File: src/rtl/space_monsters_wave_if.sv
// Space-monsters wave controller bundle: level select, tick, hit request in;
// monster mask, grid position and status pulses out.
interface space_monsters_wave_if;
    logic [2:0]  level_in;
    logic        tick;
    logic        hit_valid;
    logic [1:0]  hit_row;
    logic [2:0]  hit_col;
    logic [31:0] alive_mask;
    logic [9:0]  grid_x;
    logic [9:0]  grid_y;
    logic        hit_ack;
    logic        win;
    logic        tank_destroyed;
    logic        busy;

    // Driver side (game logic / testbench)
    modport master (
        output level_in, tick, hit_valid, hit_row, hit_col,
        input  alive_mask, grid_x, grid_y, hit_ack, win, tank_destroyed, busy
    );

    // Wave controller side
    modport slave (
        input  level_in, tick, hit_valid, hit_row, hit_col,
        output alive_mask, grid_x, grid_y, hit_ack, win, tank_destroyed, busy
    );
endinterface

File: src/rtl/space_monsters_wave.sv
// Space-monsters wave controller: 4x8 monster grid that marches left/right,
// descends at the play-field edges, tracks kills and reports win/invasion.
// Optional feature macro: SPACE_MONSTERS_WAVE_SPEEDUP_EN halves the march
// interval while 8 or fewer monsters remain.
module space_monsters_wave #(
    parameter int unsigned GRID_X0 = 40,
    parameter int unsigned GRID_Y0 = 48,
    parameter int unsigned X_MIN   = 8,
    parameter int unsigned X_MAX   = 600,
    parameter int unsigned STEP_X  = 2,
    parameter int unsigned STEP_Y  = 16,
    parameter int unsigned Y_LIMIT = 400
) (
    input logic                 clk,
    input logic                 rst,
    space_monsters_wave_if.slave bus
);

    localparam logic [10:0] RightSpan = 11'(256 + STEP_X);
    localparam logic [10:0] XMaxW     = 11'(X_MAX);
    localparam logic [9:0]  LeftLim   = 10'(X_MIN + STEP_X);
    localparam logic [9:0]  StepX     = 10'(STEP_X);
    localparam logic [9:0]  StepY     = 10'(STEP_Y);
    localparam logic [10:0] YLimW     = 11'(Y_LIMIT);
    localparam logic [10:0] GridH     = 11'd96;

    typedef enum logic [2:0] {
        StIdle, StLoad, StMarch, StDescend, StCleared, StInvaded
    } state_e;

    state_e      state_q, state_d;
    logic [2:0]  level_q;
    logic [31:0] mask_q, mask_d;
    logic [9:0]  gx_q, gx_d, gy_q, gy_d;
    logic        dir_q, dir_d;        // 0 = right, 1 = left
    logic [2:0]  div_q, div_d;
    logic        hit_ack_q, hit_ack_d, win_q, win_d;

    logic [4:0]  hit_idx;
    logic        hit_live;
    logic [31:0] mask_hit;
    logic [3:0]  ivl;
    logic [2:0]  ivl_m1;
    logic [9:0]  gy_step;

    assign hit_idx = {bus.hit_row, bus.hit_col};
    assign gy_step = gy_q + StepY;

`ifdef SPACE_MONSTERS_WAVE_SPEEDUP_EN
    logic [5:0] live_cnt;

    // Live-monster popcount for the late-wave speed-up
    always_comb begin
        live_cnt = '0;
        for (int i = 0; i < 32; i++) begin
            live_cnt = live_cnt + 6'(mask_q[i]);
        end
    end

    // March interval from level, halved when few monsters remain
    always_comb begin
        ivl = (level_q >= 3'd2) ? 4'd4 : 4'd8;
        if (live_cnt <= 6'd8) begin
            ivl = ivl >> 1;
        end
        if (ivl == 4'd0) begin
            ivl = 4'd1;
        end
        ivl_m1 = 3'(ivl - 4'd1);
    end
`else
    // March interval from level only
    always_comb begin
        ivl    = (level_q >= 3'd2) ? 4'd4 : 4'd8;
        ivl_m1 = 3'(ivl - 4'd1);
    end
`endif

    // Next-state, grid motion and hit handling
    always_comb begin
        state_d   = state_q;
        mask_d    = mask_q;
        gx_d      = gx_q;
        gy_d      = gy_q;
        dir_d     = dir_q;
        div_d     = div_q;
        hit_ack_d = 1'b0;
        win_d     = 1'b0;

        hit_live = bus.hit_valid && mask_q[hit_idx] &&
                   (state_q == StLoad || state_q == StMarch || state_q == StDescend);
        mask_hit = mask_q & ~(hit_live ? (32'd1 << hit_idx) : 32'd0);

        case (state_q)
            StLoad: begin
                mask_d    = mask_hit;
                hit_ack_d = hit_live;
                state_d   = StMarch;
            end
            StMarch: begin
                mask_d    = mask_hit;
                hit_ack_d = hit_live;
                // Clearing the wave wins over a move in the same cycle
                if (mask_hit == 32'd0) begin
                    state_d = StCleared;
                    win_d   = 1'b1;
                end else if (bus.tick) begin
                    if (div_q == ivl_m1) begin
                        div_d = '0;
                        if (!dir_q) begin
                            if ({1'b0, gx_q} + RightSpan > XMaxW) begin
                                state_d = StDescend;
                            end else begin
                                gx_d = gx_q + StepX;
                            end
                        end else begin
                            if (gx_q < LeftLim) begin
                                state_d = StDescend;
                            end else begin
                                gx_d = gx_q - StepX;
                            end
                        end
                    end else begin
                        div_d = div_q + 3'd1;
                    end
                end
            end
            StDescend: begin
                mask_d    = mask_hit;
                hit_ack_d = hit_live;
                gy_d      = gy_step;
                dir_d     = ~dir_q;
                state_d   = ({1'b0, gy_step} + GridH >= YLimW) ? StInvaded : StMarch;
            end
            default: ;
        endcase

        // Level select overrides everything the wave was doing
        if (bus.level_in == 3'd0) begin
            state_d   = StIdle;
            mask_d    = '0;
            hit_ack_d = 1'b0;
            win_d     = 1'b0;
        end else if (bus.level_in != level_q) begin
            state_d   = StLoad;
            mask_d    = '1;
            gx_d      = 10'(GRID_X0);
            gy_d      = 10'(GRID_Y0);
            dir_d     = 1'b0;
            div_d     = '0;
            hit_ack_d = 1'b0;
            win_d     = 1'b0;
        end
    end

    // State and datapath registers, synchronous reset
    always_ff @(posedge clk) begin
        if (rst) begin
            state_q   <= StIdle;
            level_q   <= '0;
            mask_q    <= '0;
            gx_q      <= '0;
            gy_q      <= '0;
            dir_q     <= 1'b0;
            div_q     <= '0;
            hit_ack_q <= 1'b0;
            win_q     <= 1'b0;
        end else begin
            state_q   <= state_d;
            level_q   <= bus.level_in;
            mask_q    <= mask_d;
            gx_q      <= gx_d;
            gy_q      <= gy_d;
            dir_q     <= dir_d;
            div_q     <= div_d;
            hit_ack_q <= hit_ack_d;
            win_q     <= win_d;
        end
    end

    assign bus.alive_mask     = mask_q;
    assign bus.grid_x         = gx_q;
    assign bus.grid_y         = gy_q;
    assign bus.hit_ack        = hit_ack_q;
    assign bus.win            = win_q;
    assign bus.tank_destroyed = (state_q == StInvaded);
    assign bus.busy           = (state_q == StLoad) || (state_q == StMarch) ||
                                (state_q == StDescend);

endmodule

File: src/flat_wrapper.sv
// flat-port wrapper written by rule: the top's interface ports become plain ports
module space_monsters_wave_flat 
#(
    parameter int unsigned GRID_X0 = 40,
    parameter int unsigned GRID_Y0 = 48,
    parameter int unsigned X_MIN   = 8,
    parameter int unsigned X_MAX   = 600,
    parameter int unsigned STEP_X  = 2,
    parameter int unsigned STEP_Y  = 16,
    parameter int unsigned Y_LIMIT = 400
)
  (clk, rst, bus_level_in, bus_tick, bus_hit_valid, bus_hit_row, bus_hit_col, bus_alive_mask, bus_grid_x, bus_grid_y, bus_hit_ack, bus_win, bus_tank_destroyed, bus_busy);
  space_monsters_wave_if bus_i ();
  input logic clk;
  input logic rst;
  input wire logic [$bits(bus_i.level_in)-1:0] bus_level_in;
  input wire logic [$bits(bus_i.tick)-1:0] bus_tick;
  input wire logic [$bits(bus_i.hit_valid)-1:0] bus_hit_valid;
  input wire logic [$bits(bus_i.hit_row)-1:0] bus_hit_row;
  input wire logic [$bits(bus_i.hit_col)-1:0] bus_hit_col;
  output wire logic [$bits(bus_i.alive_mask)-1:0] bus_alive_mask;
  output wire logic [$bits(bus_i.grid_x)-1:0] bus_grid_x;
  output wire logic [$bits(bus_i.grid_y)-1:0] bus_grid_y;
  output wire logic [$bits(bus_i.hit_ack)-1:0] bus_hit_ack;
  output wire logic [$bits(bus_i.win)-1:0] bus_win;
  output wire logic [$bits(bus_i.tank_destroyed)-1:0] bus_tank_destroyed;
  output wire logic [$bits(bus_i.busy)-1:0] bus_busy;
  assign bus_i.level_in = bus_level_in;
  assign bus_i.tick = bus_tick;
  assign bus_i.hit_valid = bus_hit_valid;
  assign bus_i.hit_row = bus_hit_row;
  assign bus_i.hit_col = bus_hit_col;
  assign bus_alive_mask = bus_i.alive_mask;
  assign bus_grid_x = bus_i.grid_x;
  assign bus_grid_y = bus_i.grid_y;
  assign bus_hit_ack = bus_i.hit_ack;
  assign bus_win = bus_i.win;
  assign bus_tank_destroyed = bus_i.tank_destroyed;
  assign bus_busy = bus_i.busy;
  space_monsters_wave #(.GRID_X0(GRID_X0), .GRID_Y0(GRID_Y0), .X_MIN(X_MIN), .X_MAX(X_MAX), .STEP_X(STEP_X), .STEP_Y(STEP_Y), .Y_LIMIT(Y_LIMIT)) u_core (.clk(clk), .rst(rst), .bus(bus_i));
endmodule
File: config.mk
export PLATFORM = asap7
export DESIGN_NAME = space_monsters_wave_flat
export DESIGN_NICKNAME = d
export VERILOG_FILES = /design/src/rtl/space_monsters_wave_if.sv /design/src/rtl/space_monsters_wave.sv /design/src/flat_wrapper.sv
export SDC_FILE = /design/constraint.sdc
export NUM_CORES = 1
export LEC_CHECK = 0
export ABC_CLOCK_PERIOD_IN_PS = 570
export BUFFER_PORTS_ARGS = -buffer_cell BUFx2_ASAP7_75t_R
export CAP_MARGIN = 10
export CORE_ASPECT_RATIO = 1.5
export CORE_UTILIZATION = 58
export CORNER = TC
export CTS_CLUSTER_SIZE = 40
export DETAILED_ROUTE_END_ITERATION = 10
export PLACE_DENSITY = 0.82
export SYNTH_ARGS = -nofsm -noshare
export SYNTH_HDL_FRONTEND = slang
export SYNTH_SLANG_ARGS = --single-unit
File: constraint.sdc
# times in ps, capacitances in fF
create_clock -name clk -period 570 [get_ports clk]
set_input_delay 57 -clock clk [delete_from_list [all_inputs] [get_ports clk]]
set_output_delay 57 -clock clk [all_outputs]
set_load 0.5 [all_outputs]
After elaboration in Yosys (flattened, before gate mapping)
Index checks and enable logic that the tools add are counted.
{"block": "totals", "output_inout_bits": 56, "reg_bits": 64}
{"block": "classes", "order_cmp": 5, "n_eq_ne": 14, "n_reduce_logical": 16, "n_bitwise": 5, "muxes": 37, "shifts": 1, "n_addsub": 7}
{"op": "$mux 10", "n": 12}
{"op": "$mux 32", "n": 3}
{"op": "$mux 3", "n": 14}
{"op": "$and 32x32->32", "n": 1}
{"op": "$logic_not 32->1", "n": 1}
{"op": "$not 32->32", "n": 1}
{"op": "$shl 1x5->32 const A", "n": 1}
{"op": "$ne 4x4->1 const B", "n": 3}
{"op": "$add 10x7->11 const B", "n": 1}
{"op": "$add 10x9->11 const B", "n": 1}
{"op": "$ge 11x9->1 const B", "n": 1}
{"op": "$gt 11x10->1 const B", "n": 1}
{"op": "$add 10x2->10 const B", "n": 1}
{"op": "$add 10x5->10 const B", "n": 1}
{"op": "$lt 10x4->1 const B", "n": 1}
{"op": "$reduce_and 5->1", "n": 2}
{"op": "$sub 10x2->10 const B", "n": 1}
{"op": "$pmux 3 s3", "n": 1}
{"op": "$reduce_or 4->1", "n": 2}
{"op": "$eq 3x2->1 const B", "n": 2}
{"op": "$lt 5x6->1 const B", "n": 1}
{"op": "$mux 1", "n": 6}
{"op": "$ne 3x3->1 const B", "n": 2}
{"op": "$reduce_or 3->1", "n": 2}
{"op": "19 further kinds", "n": 23}

Logic depth before layout (Yosys ltp)
Gate-level depths: netlist of run 1.
{"block": "logic_depth", "depth_word": 12, "depth_mapped": 14, "mapped_depth_nobuf": 11}

Worst setup path after synthesis of run 1
OpenSTA, ideal clock, no wires.
{"block": "synth_path", "path_type": "input to register", "start": "input bus_hit_col[0]", "end": "register u_core.gx_q[4] (netlist: u_core.bus.grid_x[4])", "t_required_ps": 548.8, "arrival_ps": 421.6, "path_stages": 14, "slack_ps": 127.2, "cell_sequence": "BUFx6f BUFx12f NAND2x1 OA211x2 OA33x2 AO22x2 BUFx6f AND2x2 AO32x1 NAND3x2 NOR3x2 BUFx6f OR5x1 OAI21x1"}
{"block": "synth_between", "elab_chain_cells": 12, "elab_cells_between_ends": 13, "cone_classes": "shift: 1; mux: 7; bitwise: 2; reduce/logical: 3"}
{"element": "start, declared", "line": "flat_wrapper.sv:20", "rtl": "input wire logic [$bits(bus_i.hit_col)-1:0] bus_hit_col;"}
{"element": "$bmux 1 s5", "line": "space_monsters_wave.sv:90", "rtl": "hit_live = bus.hit_valid && mask_q[hit_idx] &&"}
{"element": "$mux 1 (implied by the code)", "line": "space_monsters_wave.sv:90"}
{"element": "$logic_and 1x1->1 (2 in series)", "line": "space_monsters_wave.sv:90"}
{"element": "$mux 32 *", "line": "space_monsters_wave.sv:92", "rtl": "mask_hit = mask_q & ~(hit_live ? (32'd1 << hit_idx) : 32'd0);"}
{"element": "$not 32->32 *", "line": "space_monsters_wave.sv:92"}
{"element": "$and 32x32->32 *", "line": "space_monsters_wave.sv:92"}
{"element": "$logic_not 32->1 *", "line": "space_monsters_wave.sv:104", "rtl": "if (mask_hit == 32'd0) begin"}
{"element": "$mux 10 *", "line": "space_monsters_wave.sv:104"}
{"element": "$mux 10 *", "line": "space_monsters_wave.sv:94", "rtl": "case (state_q)"}
{"element": "$mux 10", "line": "space_monsters_wave.sv:144", "rtl": "end else if (bus.level_in != level_q) begin"}
{"element": "$mux 10 *", "line": "space_monsters_wave.sv:139", "rtl": "if (bus.level_in == 3'd0) begin"}
{"element": "end signal, assigned", "line": "space_monsters_wave.sv:172", "rtl": "gx_q <= gx_d;"}
{"element": "end, declared", "line": "space_monsters_wave.sv:34", "rtl": "logic [9:0] gx_q, gx_d, gy_q, gy_d;"}
Every way passes the cells marked *; elsewhere a longest branch is shown, timed or not. The select of a mux whose other input is x is not followed.
A chain may end at the register's enable or synchronous reset.

Final worst setup path of run 1
{"block": "layout_path", "start": "input bus_hit_col[1]", "end": "register u_core.gx_q[3] (netlist: u_core.bus.grid_x[3])"}
The elaborated chain is that of the path after synthesis.

==> results of run 1 <==
## state kept, by name (all words and copies together), names as in the netlist
| register | cells |
|---|---|
| u_core.bus.alive_mask | 32 |
| u_core.bus.grid_x | 9 |
| u_core.bus.grid_y | 6 |
| u_core.div_q | 3 |
| u_core.level_q | 3 |
| u_core.state_q | 3 |
| u_core.bus.hit_ack | 1 |
| u_core.bus.win | 1 |
| u_core.dir_q | 1 |
## layout make-up
class                   instances  area [µm²]
clock inverters                 1      0.0729
fillers                       573        35.5
multi-input cells             347        37.7
repair buffers                 64        4.69
tie cells                       5       0.219
well taps                      92        2.68
clock buffers                  15        2.16
inverters                      71        3.11
flip-flops and latches         59        17.2
## cell usage in the layout, fill, tap and decap left out, types with 4 or more instances in the layout
cell / netlist / layout
AND2x2_ASAP7_75t_R: 47 / 47
TIELOx1_ASAP7_75t_R: 1 / 5
OA21x2_ASAP7_75t_R: 10 / 10
AND3x1_ASAP7_75t_R: 46 / 46
AOI21x1_ASAP7_75t_R: 32 / 32
BUFx4_ASAP7_75t_R: 0 / 9
AO32x1_ASAP7_75t_R: 4 / 4
OR4x1_ASAP7_75t_R: 7 / 7
NOR2x1_ASAP7_75t_R: 15 / 15
AO21x1_ASAP7_75t_R: 36 / 36
DFFHQNx1_ASAP7_75t_R: 59 / 59
NAND2x1_ASAP7_75t_R: 22 / 22
OA211x2_ASAP7_75t_R: 26 / 26
BUFx2_ASAP7_75t_R: 23 / 63
OR2x2_ASAP7_75t_R: 5 / 5
AND4x1_ASAP7_75t_R: 19 / 19
AO22x1_ASAP7_75t_R: 5 / 5
OAI21x1_ASAP7_75t_R: 7 / 7
OR5x1_ASAP7_75t_R: 5 / 5
INVx1_ASAP7_75t_R: 71 / 71
AOI211x1_ASAP7_75t_R: 4 / 4
XNOR2x2_ASAP7_75t_R: 9 / 9
AO31x2_ASAP7_75t_R: 6 / 6
OR3x1_ASAP7_75t_R: 12 / 12
## worst max-delay path by stage
stage / from / to / slack [ps] / depth (start not counted)
6_report: bus_hit_col[1] / u_core.bus.grid_x[3]$_SDFF_PP0_ / 109 / 11
5_1_grt: u_core.state_q[1]$_SDFFE_PP0P_ / u_core.bus.grid_x[6]$_SDFF_PP0_ / 103 / 10
4_1_cts: bus_hit_col[1] / u_core.bus.grid_x[3]$_SDFF_PP0_ / 116 / 11
3_5_place_dp: bus_hit_col[1] / u_core.bus.grid_x[3]$_SDFF_PP0_ / 54 / 11
3_3_place_gp: bus_hit_col[1] / u_core.bus.grid_x[3]$_SDFF_PP0_ / 60 / 11
2_1_floorplan: bus_hit_col[0] / u_core.bus.grid_x[4]$_SDFF_PP0_ / 127 / 14
## power breakdown
part           internal [mW]  switching (mW)  leakage, nW
logic                 0.0320          0.0393         39.4
clock network         0.0731          0.0469         2.99
registers              0.128         0.00839         13.3
total                  0.234          0.0946         55.8
## cell families (layout without fill, tap and decap cells)
logic type	Yosys count	count (layout)	synth area share (%)
and+or+nand+nor	187	187	29.1
xor gates and xnor gates	12	12	3.17
AOI/OAI and AO/OA	148	148	29.8
DFF	59	59	28.3
other	1	5	0.0720
buffers and inverters	101	151	9.55
## metal layers
metal	wire length (µm)	track usage, %	up-vias
M5	70	4.76	0
M7	0	0	-
M1	-	-	1878
M6	0	0	0
M2	438	21.7	2570
M3	776	26.8	359
M4	128	3.24	73
## critical path, delay by kind of cell
kind | cells | cell delay [ps]
buf+inv | 2 | 78
simple gates | 3 | 120
compound gates | 6 | 256
## through the flow
| step | instance area, µm² | setup slack [ps] |
|---|---|---|
| after global routing | 67.8 | 103 |
| after detailed placement | 65.6 | 54.0 |
| after global placement | 65.6 | 60.5 |
| after CTS | 67.8 | 116 |
| final | 67.8 | 109 |
| after floorplan | 60.9 | 127 |
==> qor.tcl, run 1 <==
set qor(yosys_register_bits) 59
set qor(grt_usage_pct) 11.7
set qor(type_of_element_launching_the_critical_path) {input pin}
set qor(timing.slew.headroom_pct) 35.7
set qor(ant_nets) 0
set qor(clock_sinks) 59
set qor(total_standard_cell_area_after_synthesis_um2) 60.7
set qor(cts.hold.buffers_added) 0
set qor(hold_path_depth) 2
set qor(setup.worst_path.end_class) {flip-flop}
set qor(cellLeakagePower_nw) 55.8
set qor(max_slew.worst_pin.slew_ps) 206
set qor(postCtsSetupBuffers) 0
set qor(post-layout-total-power_mw) 0.328
set qor(dieArea_um2) 150
set qor(irDropWorstVdd_v) 0.00119
set qor(stdcell_count) 654
set qor(grt-ovfl-total) 0
set qor(cp_common_cell) {OA211x2_ASAP7_75t_R}
set qor(synthTopCellsByCount) {INVx1_ASAP7_75t_R, DFFHQNx1_ASAP7_75t_R, AND2x2_ASAP7_75t_R}
set qor(post_drt_via_cell_ratio) 7.46
set qor(finalSetupTns_ps) 0
set qor(num-nets-final) 569
set qor(first_global_vias) 4658
set qor(unrepaired_setup_endpoints_after_global_routing) {false}
set qor(postRouteWirelength_mm) 1.41
set qor(global_route_wire_length_before_repair_mm) 2.27
set qor(maxSlewViolCount) 0
set qor(timing.fmax_mhz) 2170
set qor(critical_path.reg2reg.startpoint) {u_core.state_q[1]$_SDFFE_PP0P_}
set qor(initial_utilization_pct) 58.8
set qor(post-synth-top-count-cell) {INVx1_ASAP7_75t_R}
set qor(synth_flop_cell) {DFFHQNx1_ASAP7_75t_R}
set qor(port_buffers) 62
set qor(drt_first_pass_iters) 4
set qor(status) {completed}
set qor(hold-path-endpoint) {u_core.bus.grid_x[5]$_SDFF_PP0_}
set qor(power_density_nw_per_um2) 4840
set qor(reg2regPathDepth) 10
set qor(yosys.area.top_type_share_pct) 28.3
set qor(place.detailed.hpwl_mm) 1.11
set qor(grt_max_degree) 37
set qor(final.min_clock_period_ps) 461
set qor(ys_async_sr_fraction_pct) 0
set qor(synth_top_cells_by_area) {DFFHQNx1_ASAP7_75t_R, AND2x2_ASAP7_75t_R, AND3x1_ASAP7_75t_R}
set qor(worst_hold_slack_ps) 16.5
set qor(hp-class) {in2reg}
set qor(worstSkewPairLatency_ps) 62
set qor(synth_top_cell_by_area) {DFFHQNx1_ASAP7_75t_R}
set qor(regToRegSetupSlack_ps) 113
set qor(die_span_in_x_um) 10.4
set qor(synthesis.yosys.warnings) 1
set qor(num_antenna_cells) 0
set qor(critPathKind) {in2reg}
set qor(syn_to_final_growth_pct) 11.7
set qor(post_placement_cell_count) 638
set qor(floorplan.core_area_um2) 103
set qor(final_setup_vio_count) 0
set qor(ios) 68
set qor(hold_viol_final) 0
set qor(required_ps) 626
set qor(tritoncts) {done}
set qor(distinct_cell_type_count_after_synthesis) 43
set qor(wire_per_inst_um) 2.16
set qor(worst_setup_hold_path_clk_slew_ps) 20
set qor(drtIter0Drc) 162
set qor(clock_skew_ps) 3.67
set qor(cts-htree-levels) 3
set qor(num_vias) 4880
set qor(syn_area_per_cell_um2) 0.120
set qor(cts-resized-gates) 0
set qor(die_h_um) 14.5
set qor(place.gp.congestion) 0.646
set qor(crit_path_cell_trace) {BUFx2 > INVx1 > OA211x2 > OA33x2 > AO22x2 > AO22x1 > OA211x2 > NAND3x1 > NOR3x2 > OR5x1 > OA211x2}
set qor(critical_path_arrival_ps) 517
set qor(layout-drive-gt1-share_pct) 35.6
set qor(layout.core_utilization_pct) 65.7
set qor(drv.max_cap_violation_count) 0
set qor(timing.critical_path.fanout_max) 17
set qor(holdCritStartpoint) {rst}
set qor(worstReg2RegEnd) {u_core.bus.grid_x[6]$_SDFF_PP0_}
set qor(synth-seq-area-share_pct) 28.3
set qor(final.period_utilization_pct) 81.0
set qor(numCtsBuffers) 9
set qor(synthesis.instances) 508
set qor(rows) 46
set qor(crit_slowest_cell) {OR5x1_ASAP7_75t_R}
set qor(clk_path_buf_depth) 2
set qor(cts_root_buffer) {BUFx4_ASAP7_75t_R}
set qor(cp_slowest_stage_delay_ps) 52
set qor(drt_drc_violations_left) 0
Note: power is estimated with default switching activity, not from simulation.
==> run 2, diff against run 1 <==
--- a/config.mk
+++ b/config.mk
@@ -5,15 +5,16 @@
 export SDC_FILE = /design/constraint.sdc
 export NUM_CORES = 1
 export LEC_CHECK = 0
-export ABC_CLOCK_PERIOD_IN_PS = 570
+export ABC_AREA = 1
+export ABC_CLOCK_PERIOD_IN_PS = 460
 export BUFFER_PORTS_ARGS = -buffer_cell BUFx2_ASAP7_75t_R
 export CAP_MARGIN = 10
 export CORE_ASPECT_RATIO = 1.5
-export CORE_UTILIZATION = 58
+export CORE_UTILIZATION = 59
 export CORNER = TC
 export CTS_CLUSTER_SIZE = 40
 export DETAILED_ROUTE_END_ITERATION = 10
-export PLACE_DENSITY = 0.82
+export PLACE_DENSITY = 0.83
 export SYNTH_ARGS = -nofsm -noshare
 export SYNTH_HDL_FRONTEND = slang
 export SYNTH_SLANG_ARGS = --single-unit
==> constraint.sdc (replaced) <==
# times in ps, capacitances in fF
create_clock -name clk -period 460 [get_ports clk]
set_input_delay 46 -clock clk [delete_from_list [all_inputs] [get_ports clk]]
set_output_delay 46 -clock clk [all_outputs]
set_load 0.5 [all_outputs]
==> run 2 against run 1 <==
Against the previous run: register-to-register slack got worse by 77 ps; sequential power rose by 21%; synthesized cell count is 11% higher; largest cell class unchanged; largest power group is now clock.
==> qor.tcl, run 2 <==
set qor(num-nets-final) 687 ;# was 569
set qor(num_antenna_cells) 0 ;# unchanged
set qor(syn_to_final_growth_pct) 21.0 ;# was 11.7%
set qor(die_h_um) 14.7 ;# was 14.5 µm
set qor(critical_path_arrival_ps) 472 ;# was 517 ps
set qor(place.detailed.hpwl_mm) 1.20 ;# was 1.11 mm
set qor(cts_root_buffer) {BUFx4_ASAP7_75t_R} ;# unchanged
set qor(synth-seq-area-share_pct) 27.1 ;# was 28.3%
set qor(post_placement_cell_count) 756 ;# was 638
set qor(rows) 46 ;# unchanged
set qor(irDropWorstVdd_v) 0.00204 ;# was 0.00119 V
set qor(total_standard_cell_area_after_synthesis_um2) 63.4 ;# was 60.7 µm²
set qor(cts-resized-gates) 0 ;# unchanged
set qor(grt-ovfl-total) 0 ;# unchanged
set qor(worst_setup_hold_path_clk_slew_ps) 23 ;# was 20 ps
set qor(grt_max_degree) 25 ;# was 37
set qor(layout_setup_ws_ps) 35.9 ;# was 109 ps
set qor(postRouteWirelength_mm) 1.45 ;# was 1.41 mm
set qor(clk_path_buf_depth) 2 ;# unchanged
set qor(postCtsSetupBuffers) 0 ;# unchanged
set qor(ant_nets) 0 ;# unchanged
set qor(syn_area_per_cell_um2) 0.112 ;# was 0.120 µm²
set qor(die_span_in_x_um) 10.5 ;# was 10.4 µm
set qor(cts.hold.buffers_added) 0 ;# unchanged
set qor(initial_utilization_pct) 60.6 ;# was 58.8%
set qor(numCtsBuffers) 9 ;# unchanged
set qor(synthesis.yosys.warnings) 1 ;# unchanged
set qor(synth_top_cell_by_area) {DFFHQNx1_ASAP7_75t_R} ;# unchanged
set qor(power_density_nw_per_um2) 5920 ;# was 4840 nW/µm²
set qor(hp-class) {in2reg} ;# unchanged
set qor(placedInstanceArea_um2) 74.1 ;# was 65.6 µm²
set qor(first_global_vias) 4973 ;# was 4658
set qor(floorplan.core_area_um2) 105 ;# was 103 µm²
set qor(stdcell_count) 772 ;# was 654
set qor(cts-htree-levels) 3 ;# unchanged
set qor(place.gp.congestion) 0.600 ;# was 0.646
set qor(commonest_non_fill_non_tap_cells_in_the_layout) {INVx1_ASAP7_75t_R, NOR2x1_ASAP7_75t_R, BUFx2_ASAP7_75t_R, DFFHQNx1_ASAP7_75t_R} ;# was INVx1_ASAP7_75t_R, BUFx2_ASAP7_75t_R, DFFHQNx1_ASAP7_75t_R, AND2x2_ASAP7_75t_R, AND3x1_ASAP7_75t_R
set qor(tritoncts) {done} ;# unchanged
set qor(clock_sinks) 59 ;# unchanged
set qor(layout-drive-gt1-share_pct) 32.1 ;# was 35.6%
set qor(pre_cts_ws_ps) 4.00 ;# was 54.0 ps
set qor(ys_async_sr_fraction_pct) 0 ;# unchanged
set qor(fillerInstances) 579 ;# was 573
set qor(required_ps) 508 ;# was 626 ps
set qor(synth_flop_cell) {DFFHQNx1_ASAP7_75t_R} ;# unchanged
set qor(dieArea_um2) 154 ;# was 150 µm²
set qor(num_vias) 5128 ;# was 4880
set qor(hold_viol_final) 0 ;# unchanged
set qor(port_buffers) 62 ;# unchanged
set qor(drv.max_cap_violation_count) 0 ;# unchanged
set qor(yosys_register_bits) 59 ;# unchanged
set qor(cellLeakagePower_nw) 66.0 ;# was 55.8 nW
set qor(unrepaired_setup_endpoints_after_global_routing) {false} ;# unchanged
set qor(grt_usage_pct) 11.7 ;# about the same
set qor(wire_per_inst_um) 1.88 ;# was 2.16 µm
set qor(post-route-cell-area_um2) 76.7 ;# was 67.8 µm²
set qor(final_setup_vio_count) 0 ;# unchanged
set qor(critPathKind) {reg2reg} ;# was in2reg
set qor(type_of_element_launching_the_critical_path) {flip-flop} ;# was input pin
set qor(final.min_clock_period_ps) 424
set qor(worstSkewPairLatency_ps) 62 ;# about the same
set qor(largest_register_ffs) 32 ;# unchanged
set qor(distinct_cell_type_count_after_synthesis) 31 ;# was 43
set qor(post_drt_via_cell_ratio) 6.64 ;# was 7.46
set qor(max_slew.worst_pin.slew_ps) 134 ;# was 206 ps
set qor(mostFrequentLayoutCell) {INVx1_ASAP7_75t_R} ;# unchanged
set qor(post-synth-top-count-cell) {INVx1_ASAP7_75t_R} ;# unchanged
set qor(global_route_wire_length_before_repair_mm) 2.28 ;# was 2.27 mm
set qor(synthesis.instances) 565 ;# was 508
set qor(ios) 68 ;# unchanged
set qor(drt_first_pass_iters) 4 ;# unchanged
set qor(yosys.area.top_type_share_pct) 27.1 ;# was 28.3%
set qor(timing.critical_path.fanout_max) 7 ;# was 17
set qor(setup.worst_path.end_class) {flip-flop} ;# unchanged
set qor(timing.fmax_mhz) 2360
set qor(synth_top_cells_by_area) {DFFHQNx1_ASAP7_75t_R, AOI21x1_ASAP7_75t_R, NOR2x1_ASAP7_75t_R} ;# was DFFHQNx1_ASAP7_75t_R, AND2x2_ASAP7_75t_R, AND3x1_ASAP7_75t_R
set qor(drtIter0Drc) 86 ;# was 162
set qor(synthTopCellsByCount) {INVx1_ASAP7_75t_R, NOR2x1_ASAP7_75t_R, DFFHQNx1_ASAP7_75t_R} ;# was INVx1_ASAP7_75t_R, DFFHQNx1_ASAP7_75t_R, AND2x2_ASAP7_75t_R
set qor(maxSlewViolCount) 0 ;# unchanged
set qor(timing.slew.headroom_pct) 58.0 ;# was 35.7%
set qor(worst_hold_slack_ps) 3.69 ;# was 16.5 ps
set qor(final.period_utilization_pct) 92.2
set qor(drt_drc_violations_left) 0 ;# unchanged
set qor(clock_skew_ps) 4.37 ;# was 3.67 ps
set qor(status) {completed} ;# unchanged
-- run 2: cell count changes in the layout (fill, tap and decap cells not counted), sizes merged, moves of 8 or more --
cell	change
OAI21	+23
OA21	+17
AND2	-23
OA211	-23
AND3	-23
AOI22	+8
AOI21	+24
AO21	-11
BUF	+60
INV	+24
NOR2	+57
NAND2	+24
-- run 2: kinds of logic (layout without fill, tap and decap cells) --
| group | after synthesis | in the layout | share of synthesized area [%] |
|---|---|---|---|
| other | 1 | 5 | 0.0690 |
| AO/OA/AOI/OAI | 154 | 154 | 27.2 |
| AND/OR/NAND/NOR | 216 | 216 | 31.9 |
| flip-flops | 59 | 59 | 27.1 |
| buffers and inverters | 124 | 235 | 10.9 |
| XOR/XNOR | 11 | 11 | 2.78 |
-- run 2: critical path, stage by stage (launching register included) --
cell                  delay [ps]
DFFHQNx1_ASAP7_75t_R          63
INVx1_ASAP7_75t_R             18
NAND2x1_ASAP7_75t_R           17
NAND2x1_ASAP7_75t_R           12
AOI21x1_ASAP7_75t_R           14
AOI21x1_ASAP7_75t_R           12
AOI21x1_ASAP7_75t_R           16
AOI21x1_ASAP7_75t_R           23
NAND2x2_ASAP7_75t_R           25
BUFx3_ASAP7_75t_R             29
OAI21x1_ASAP7_75t_R           15
NAND2x1_ASAP7_75t_R           18
NOR2x1_ASAP7_75t_R            14
NAND2x1_ASAP7_75t_R           15
NOR2x1_ASAP7_75t_R            18
AOI21x1_ASAP7_75t_R           40
BUFx3_ASAP7_75t_R             32
NOR2x1_ASAP7_75t_R            11
AOI211x1_ASAP7_75t_R          16
-- run 2: metal layers --
layer  wire, µm  up-vias  global-route usage (%)
M3          840      297                    29.0
M5           66        0                    4.42
M6            0        0                       0
M2          440     2705                    19.9
M1            -     2053                       -
M4          105       73                    2.60
M7            0        -                       0
-- run 2: worst paths after layout --
kind	to	cells after the start	slack, ps	startpoint
max	u_core.bus.grid_x[2]$_SDFF_PP0_	18	36	u_core.bus.alive_mask[20]$_SDFFE_PP0P_
min	u_core.level_q[1]$_SDFF_PP0_	3	4	bus_level_in[1]
max reg2reg	u_core.bus.grid_x[2]$_SDFF_PP0_	18	36	u_core.bus.alive_mask[20]$_SDFFE_PP0P_
min reg2reg	u_core.div_q[1]$_SDFF_PP0_	1	55	u_core.div_q[1]$_SDFF_PP0_
-- run 2: report_power, final --
group          switching (mW)  leakage (nW)  internal, mW  total [mW]
Clock                  0.0629          3.66         0.108       0.171
Sequential            0.00704          13.3         0.159       0.166
Combinational          0.0676          49.0        0.0493       0.117
-- run 2: per-stage QoR --
stage	setup TNS, ps	utilization (%)	power (mW)
floorplan	-21.4	-	0.253
global placement	0	70.8	0.286
detailed placement	0	70.8	0.287
CTS	0	73.3	0.453
global route	0	73.3	0.464
finish	0	73.3	0.454
-- run 2: final cells by class --
type                    count  area [µm²]  share of cell area, %
well taps                  92        2.68                   3.50
tie cells                   5       0.219                  0.285
repair buffers            125        10.4                   13.6
multi-input cells         381        39.2                   51.1
clock buffers              14        2.42                   3.15
clock inverters             2       0.190                  0.247
inverters                  94        4.34                   5.66
flip-flops and latches     59        17.2                   22.4
==> run 3, diff against run 2 <==
--- a/config.mk
+++ b/config.mk
@@ -10,11 +10,12 @@
 export BUFFER_PORTS_ARGS = -buffer_cell BUFx2_ASAP7_75t_R
 export CAP_MARGIN = 10
 export CORE_ASPECT_RATIO = 1.5
-export CORE_UTILIZATION = 59
+export CORE_MARGIN = 0.75
+export CORE_UTILIZATION = 40
 export CORNER = TC
 export CTS_CLUSTER_SIZE = 40
 export DETAILED_ROUTE_END_ITERATION = 10
-export PLACE_DENSITY = 0.83
+export PLACE_DENSITY = 0.61
 export SYNTH_ARGS = -nofsm -noshare
 export SYNTH_HDL_FRONTEND = slang
 export SYNTH_SLANG_ARGS = --single-unit
==> run 3 against run 2 <==
Against the previous run: via count decreased by 1.9%; first-iteration DRC count rose by 31%; total power down 2.8%; clock-buffer cell count unchanged; clock skew grew 0.068 ps; cell area is 0.27% higher; register-to-register slack lost 7 ps; die area is 30% higher; critical path type unchanged; critical endpoint unchanged.
==> qor.tcl, run 3 (same netlist as run 2, synthesis figures left out) <==
set qor(timing.critical_path.fanout_max) 9 ;# was 7
set qor(worst_hold_slack_ps) 4.78 ;# was 3.69 ps
set qor(cellLeakagePower_nw) 65.1 ;# was 66.0 nW
set qor(maxSlewViolCount) 0 ;# unchanged
set qor(final.period_utilization_pct) 93.7 ;# was 92.2%
set qor(post_placement_cell_count) 774 ;# was 756
set qor(cts-htree-levels) 3 ;# unchanged
set qor(num-nets-final) 685 ;# was 687
set qor(clock_sinks) 59 ;# unchanged
set qor(grt_usage_pct) 9.73 ;# was 11.7%
set qor(power.share.combinational_pct) 26.6 ;# was 25.8%
set qor(placedInstanceArea_um2) 74.6 ;# was 74.1 µm²
set qor(clock_skew_ps) 4.44 ;# was 4.37 ps
set qor(final.min_clock_period_ps) 431 ;# was 424 ps
set qor(p_clk_share_pct) 35.8 ;# was 37.7%
set qor(pre_cts_ws_ps) 6.66 ;# was 4.00 ps
set qor(port_buffers) 62 ;# unchanged
set qor(timing.fmax_mhz) 2320 ;# was 2360 MHz
set qor(drtIter0Drc) 113 ;# was 86
set qor(hold-path-endpoint) {u_core.level_q[1]$_SDFF_PP0_} ;# unchanged
set qor(multi_input_area_um2) 39.2 ;# unchanged
set qor(type_of_element_launching_the_critical_path) {flip-flop} ;# unchanged
set qor(switching_power_mw) 0.134 ;# was 0.138 mW
set qor(timing.slew.headroom_pct) 51.9 ;# was 58.0%
set qor(mostFrequentLayoutCell) {INVx1_ASAP7_75t_R} ;# unchanged
set qor(cts.hold.buffers_added) 0 ;# unchanged
set qor(cts_root_buffer) {BUFx4_ASAP7_75t_R} ;# unchanged
set qor(power.share.switching_pct) 30.3 ;# about the same
set qor(rows) 56 ;# was 46
set qor(post-layout-total-power_mw) 0.441 ;# was 0.454 mW
set qor(floorplan.core_area_um2) 155 ;# was 105 µm²
set qor(num_antenna_cells) 0 ;# unchanged
set qor(first_global_vias) 4926 ;# was 4973
set qor(layout_setup_ws_ps) 28.9 ;# was 35.9 ps
set qor(syn_to_final_growth_pct) 21.3 ;# was 21.0%
set qor(drv.max_cap_violation_count) 0 ;# unchanged
set qor(fillerInstances) 866 ;# was 579
set qor(num_vias) 5029 ;# was 5128
set qor(initial_utilization_pct) 40.9 ;# was 60.6%
set qor(global_route_wire_length_before_repair_mm) 2.42 ;# was 2.28 mm
set qor(cts-resized-gates) 0 ;# unchanged
set qor(final_setup_vio_count) 0 ;# unchanged
set qor(tritoncts) {done} ;# unchanged
set qor(status) {completed} ;# unchanged
set qor(commonest_non_fill_non_tap_cells_in_the_layout) {INVx1_ASAP7_75t_R, NOR2x1_ASAP7_75t_R, BUFx2_ASAP7_75t_R, DFFHQNx1_ASAP7_75t_R, AOI21x1_ASAP7_75t_R} ;# was INVx1_ASAP7_75t_R, NOR2x1_ASAP7_75t_R, BUFx2_ASAP7_75t_R, DFFHQNx1_ASAP7_75t_R
set qor(place.detailed.hpwl_mm) 1.27 ;# was 1.20 mm
set qor(hold_viol_final) 0 ;# unchanged
set qor(unrepaired_setup_endpoints_after_global_routing) {false} ;# unchanged
set qor(cellInternalPower_mw) 0.308 ;# was 0.316 mW
set qor(drt_drc_violations_left) 0 ;# unchanged
set qor(layout.core_utilization_pct) 49.6 ;# was 73.3%
set qor(worstSkewPairLatency_ps) 63 ;# was 62 ps
set qor(critPathKind) {reg2reg} ;# unchanged
set qor(postCtsSetupBuffers) 0 ;# unchanged
set qor(grt_max_degree) 24 ;# was 25
set qor(post-route-cell-area_um2) 76.9 ;# was 76.7 µm²
set qor(clk_path_buf_depth) 2 ;# unchanged
set qor(regToRegSetupSlack_ps) 29 ;# was 36 ps
set qor(stdcell_count) 789 ;# was 772
set qor(irDropWorstVdd_v) 0.00178 ;# was 0.00204 V
set qor(critical_path_arrival_ps) 477 ;# was 472 ps
set qor(finalSetupTns_ps) 0 ;# unchanged
set qor(relative_contribution_of_sequential_cells_to_total_power_pct) 37.6 ;# was 36.6%
set qor(grt-ovfl-total) 0 ;# unchanged
set qor(largest_register_ffs) 32 ;# unchanged
set qor(ant_nets) 0 ;# unchanged
set qor(required_ps) 506 ;# was 508 ps
set qor(setup.worst_path.end_class) {flip-flop} ;# unchanged
set qor(numCtsBuffers) 9 ;# unchanged
set qor(die_span_in_x_um) 11.8 ;# was 10.5 µm
set qor(postRouteWirelength_mm) 1.53 ;# was 1.45 mm
set qor(holdCritStartpoint) {bus_level_in[1]} ;# unchanged
set qor(critical_path.reg2reg.startpoint) {u_core.state_q[2]$_SDFFE_PP0P_} ;# was u_core.bus.alive_mask[20]$_SDFFE_PP0P_
set qor(max_slew.worst_pin.slew_ps) 154 ;# was 134 ps
set qor(wire_per_inst_um) 1.93 ;# was 1.88 µm
set qor(drt_first_pass_iters) 2 ;# was 4
set qor(ios) 68 ;# unchanged
set qor(place.gp.congestion) 0.547 ;# was 0.600
set qor(dieArea_um2) 199 ;# was 154 µm²
set qor(reg2regPathDepth) 17 ;# was 18
set qor(hp-class) {in2reg} ;# unchanged
set qor(worstReg2RegEnd) {u_core.bus.grid_x[2]$_SDFF_PP0_} ;# unchanged
set qor(seq_area_um2) 17.2 ;# unchanged
set qor(post_drt_via_cell_ratio) 6.37 ;# was 6.64
set qor(hold_path_depth) 3 ;# unchanged
set qor(layout-drive-gt1-share_pct) 31.8 ;# was 32.1%
set qor(die_h_um) 16.9 ;# was 14.7 µm
set qor(power_density_nw_per_um2) 5740 ;# was 5920 nW/µm²
set qor(worst_setup_hold_path_clk_slew_ps) 22 ;# was 23 ps
==> run 3: changes by cell type in the layout (fill, tap and decap cells not counted) <==
cell	before	now
BUFx3_ASAP7_75t_R	56	53
BUFx10_ASAP7_75t_R	0	2
BUFx24_ASAP7_75t_R	3	2
BUFx4f_ASAP7_75t_R	1	0
BUFx6f_ASAP7_75t_R	7	8
INVx6_ASAP7_75t_R	1	0
==> run 3: final cells by class <==
type / count / share of cell area [%]
multi-input combinational: 381 / 51.0
clock buffer: 14 / 2.96
tie: 5 / 0.284
tap: 112 / 4.25
timing repair buffer: 123 / 13.4
inverter: 94 / 5.65
sequential: 59 / 22.4
clock inverter: 1 / 0.0948
==> run 3: power groups by stage <==
stage	combinational [mW]	clock [mW]	sequential, mW
after floorplan	0.0826	0	0.170
after global placement	0.117	0	0.172
after detailed placement	0.117	0	0.172
after CTS	0.118	0.159	0.166
after global routing	0.123	0.165	0.167
final	0.117	0.158	0.166
==> run 3: how the worst max path moves through the flow <==
stage                                   startpoint                               to  slack (ps)  cells past startpoint
floorplan                           bus_hit_col[0]  u_core.bus.grid_x[1]$_SDFF_PP0_          -8                     19
global placement                    bus_hit_col[1]  u_core.bus.grid_x[5]$_SDFF_PP0_           8                     18
detailed placement                  bus_hit_col[1]  u_core.bus.grid_x[5]$_SDFF_PP0_           7                     18
CTS                 u_core.state_q[2]$_SDFFE_PP0P_  u_core.bus.grid_x[2]$_SDFF_PP0_          31                     17
global route        u_core.state_q[2]$_SDFFE_PP0P_  u_core.bus.grid_x[2]$_SDFF_PP0_           5                     17
finish              u_core.state_q[2]$_SDFFE_PP0P_  u_core.bus.grid_x[2]$_SDFF_PP0_          29                     17
==> run 3: per-layer routing <==
layer,global-route usage (%),up-vias,wire length [µm]
M7,0,-,0
M6,0,0,0
M5,3.05,0,51
M4,2.34,50,91
M3,22.6,238,873
M2,18.7,2693,509
M1,-,2048,-
==> run 3: critical path, stage by stage (launching register included) <==
cell	delay, ps
DFFHQNx1_ASAP7_75t_R	68
INVx1_ASAP7_75t_R	20
AO21x1_ASAP7_75t_R	19
INVx1_ASAP7_75t_R	17
AND2x2_ASAP7_75t_R	25
INVx1_ASAP7_75t_R	12
AOI21x1_ASAP7_75t_R	18
NAND2x2_ASAP7_75t_R	22
BUFx6f_ASAP7_75t_R	26
OAI21x1_ASAP7_75t_R	14
NAND2x1_ASAP7_75t_R	18
NOR2x1_ASAP7_75t_R	13
NAND2x1_ASAP7_75t_R	17
NOR2x1_ASAP7_75t_R	20
AOI21x1_ASAP7_75t_R	42
BUFx3_ASAP7_75t_R	33
NOR2x1_ASAP7_75t_R	11
AOI211x1_ASAP7_75t_R	16
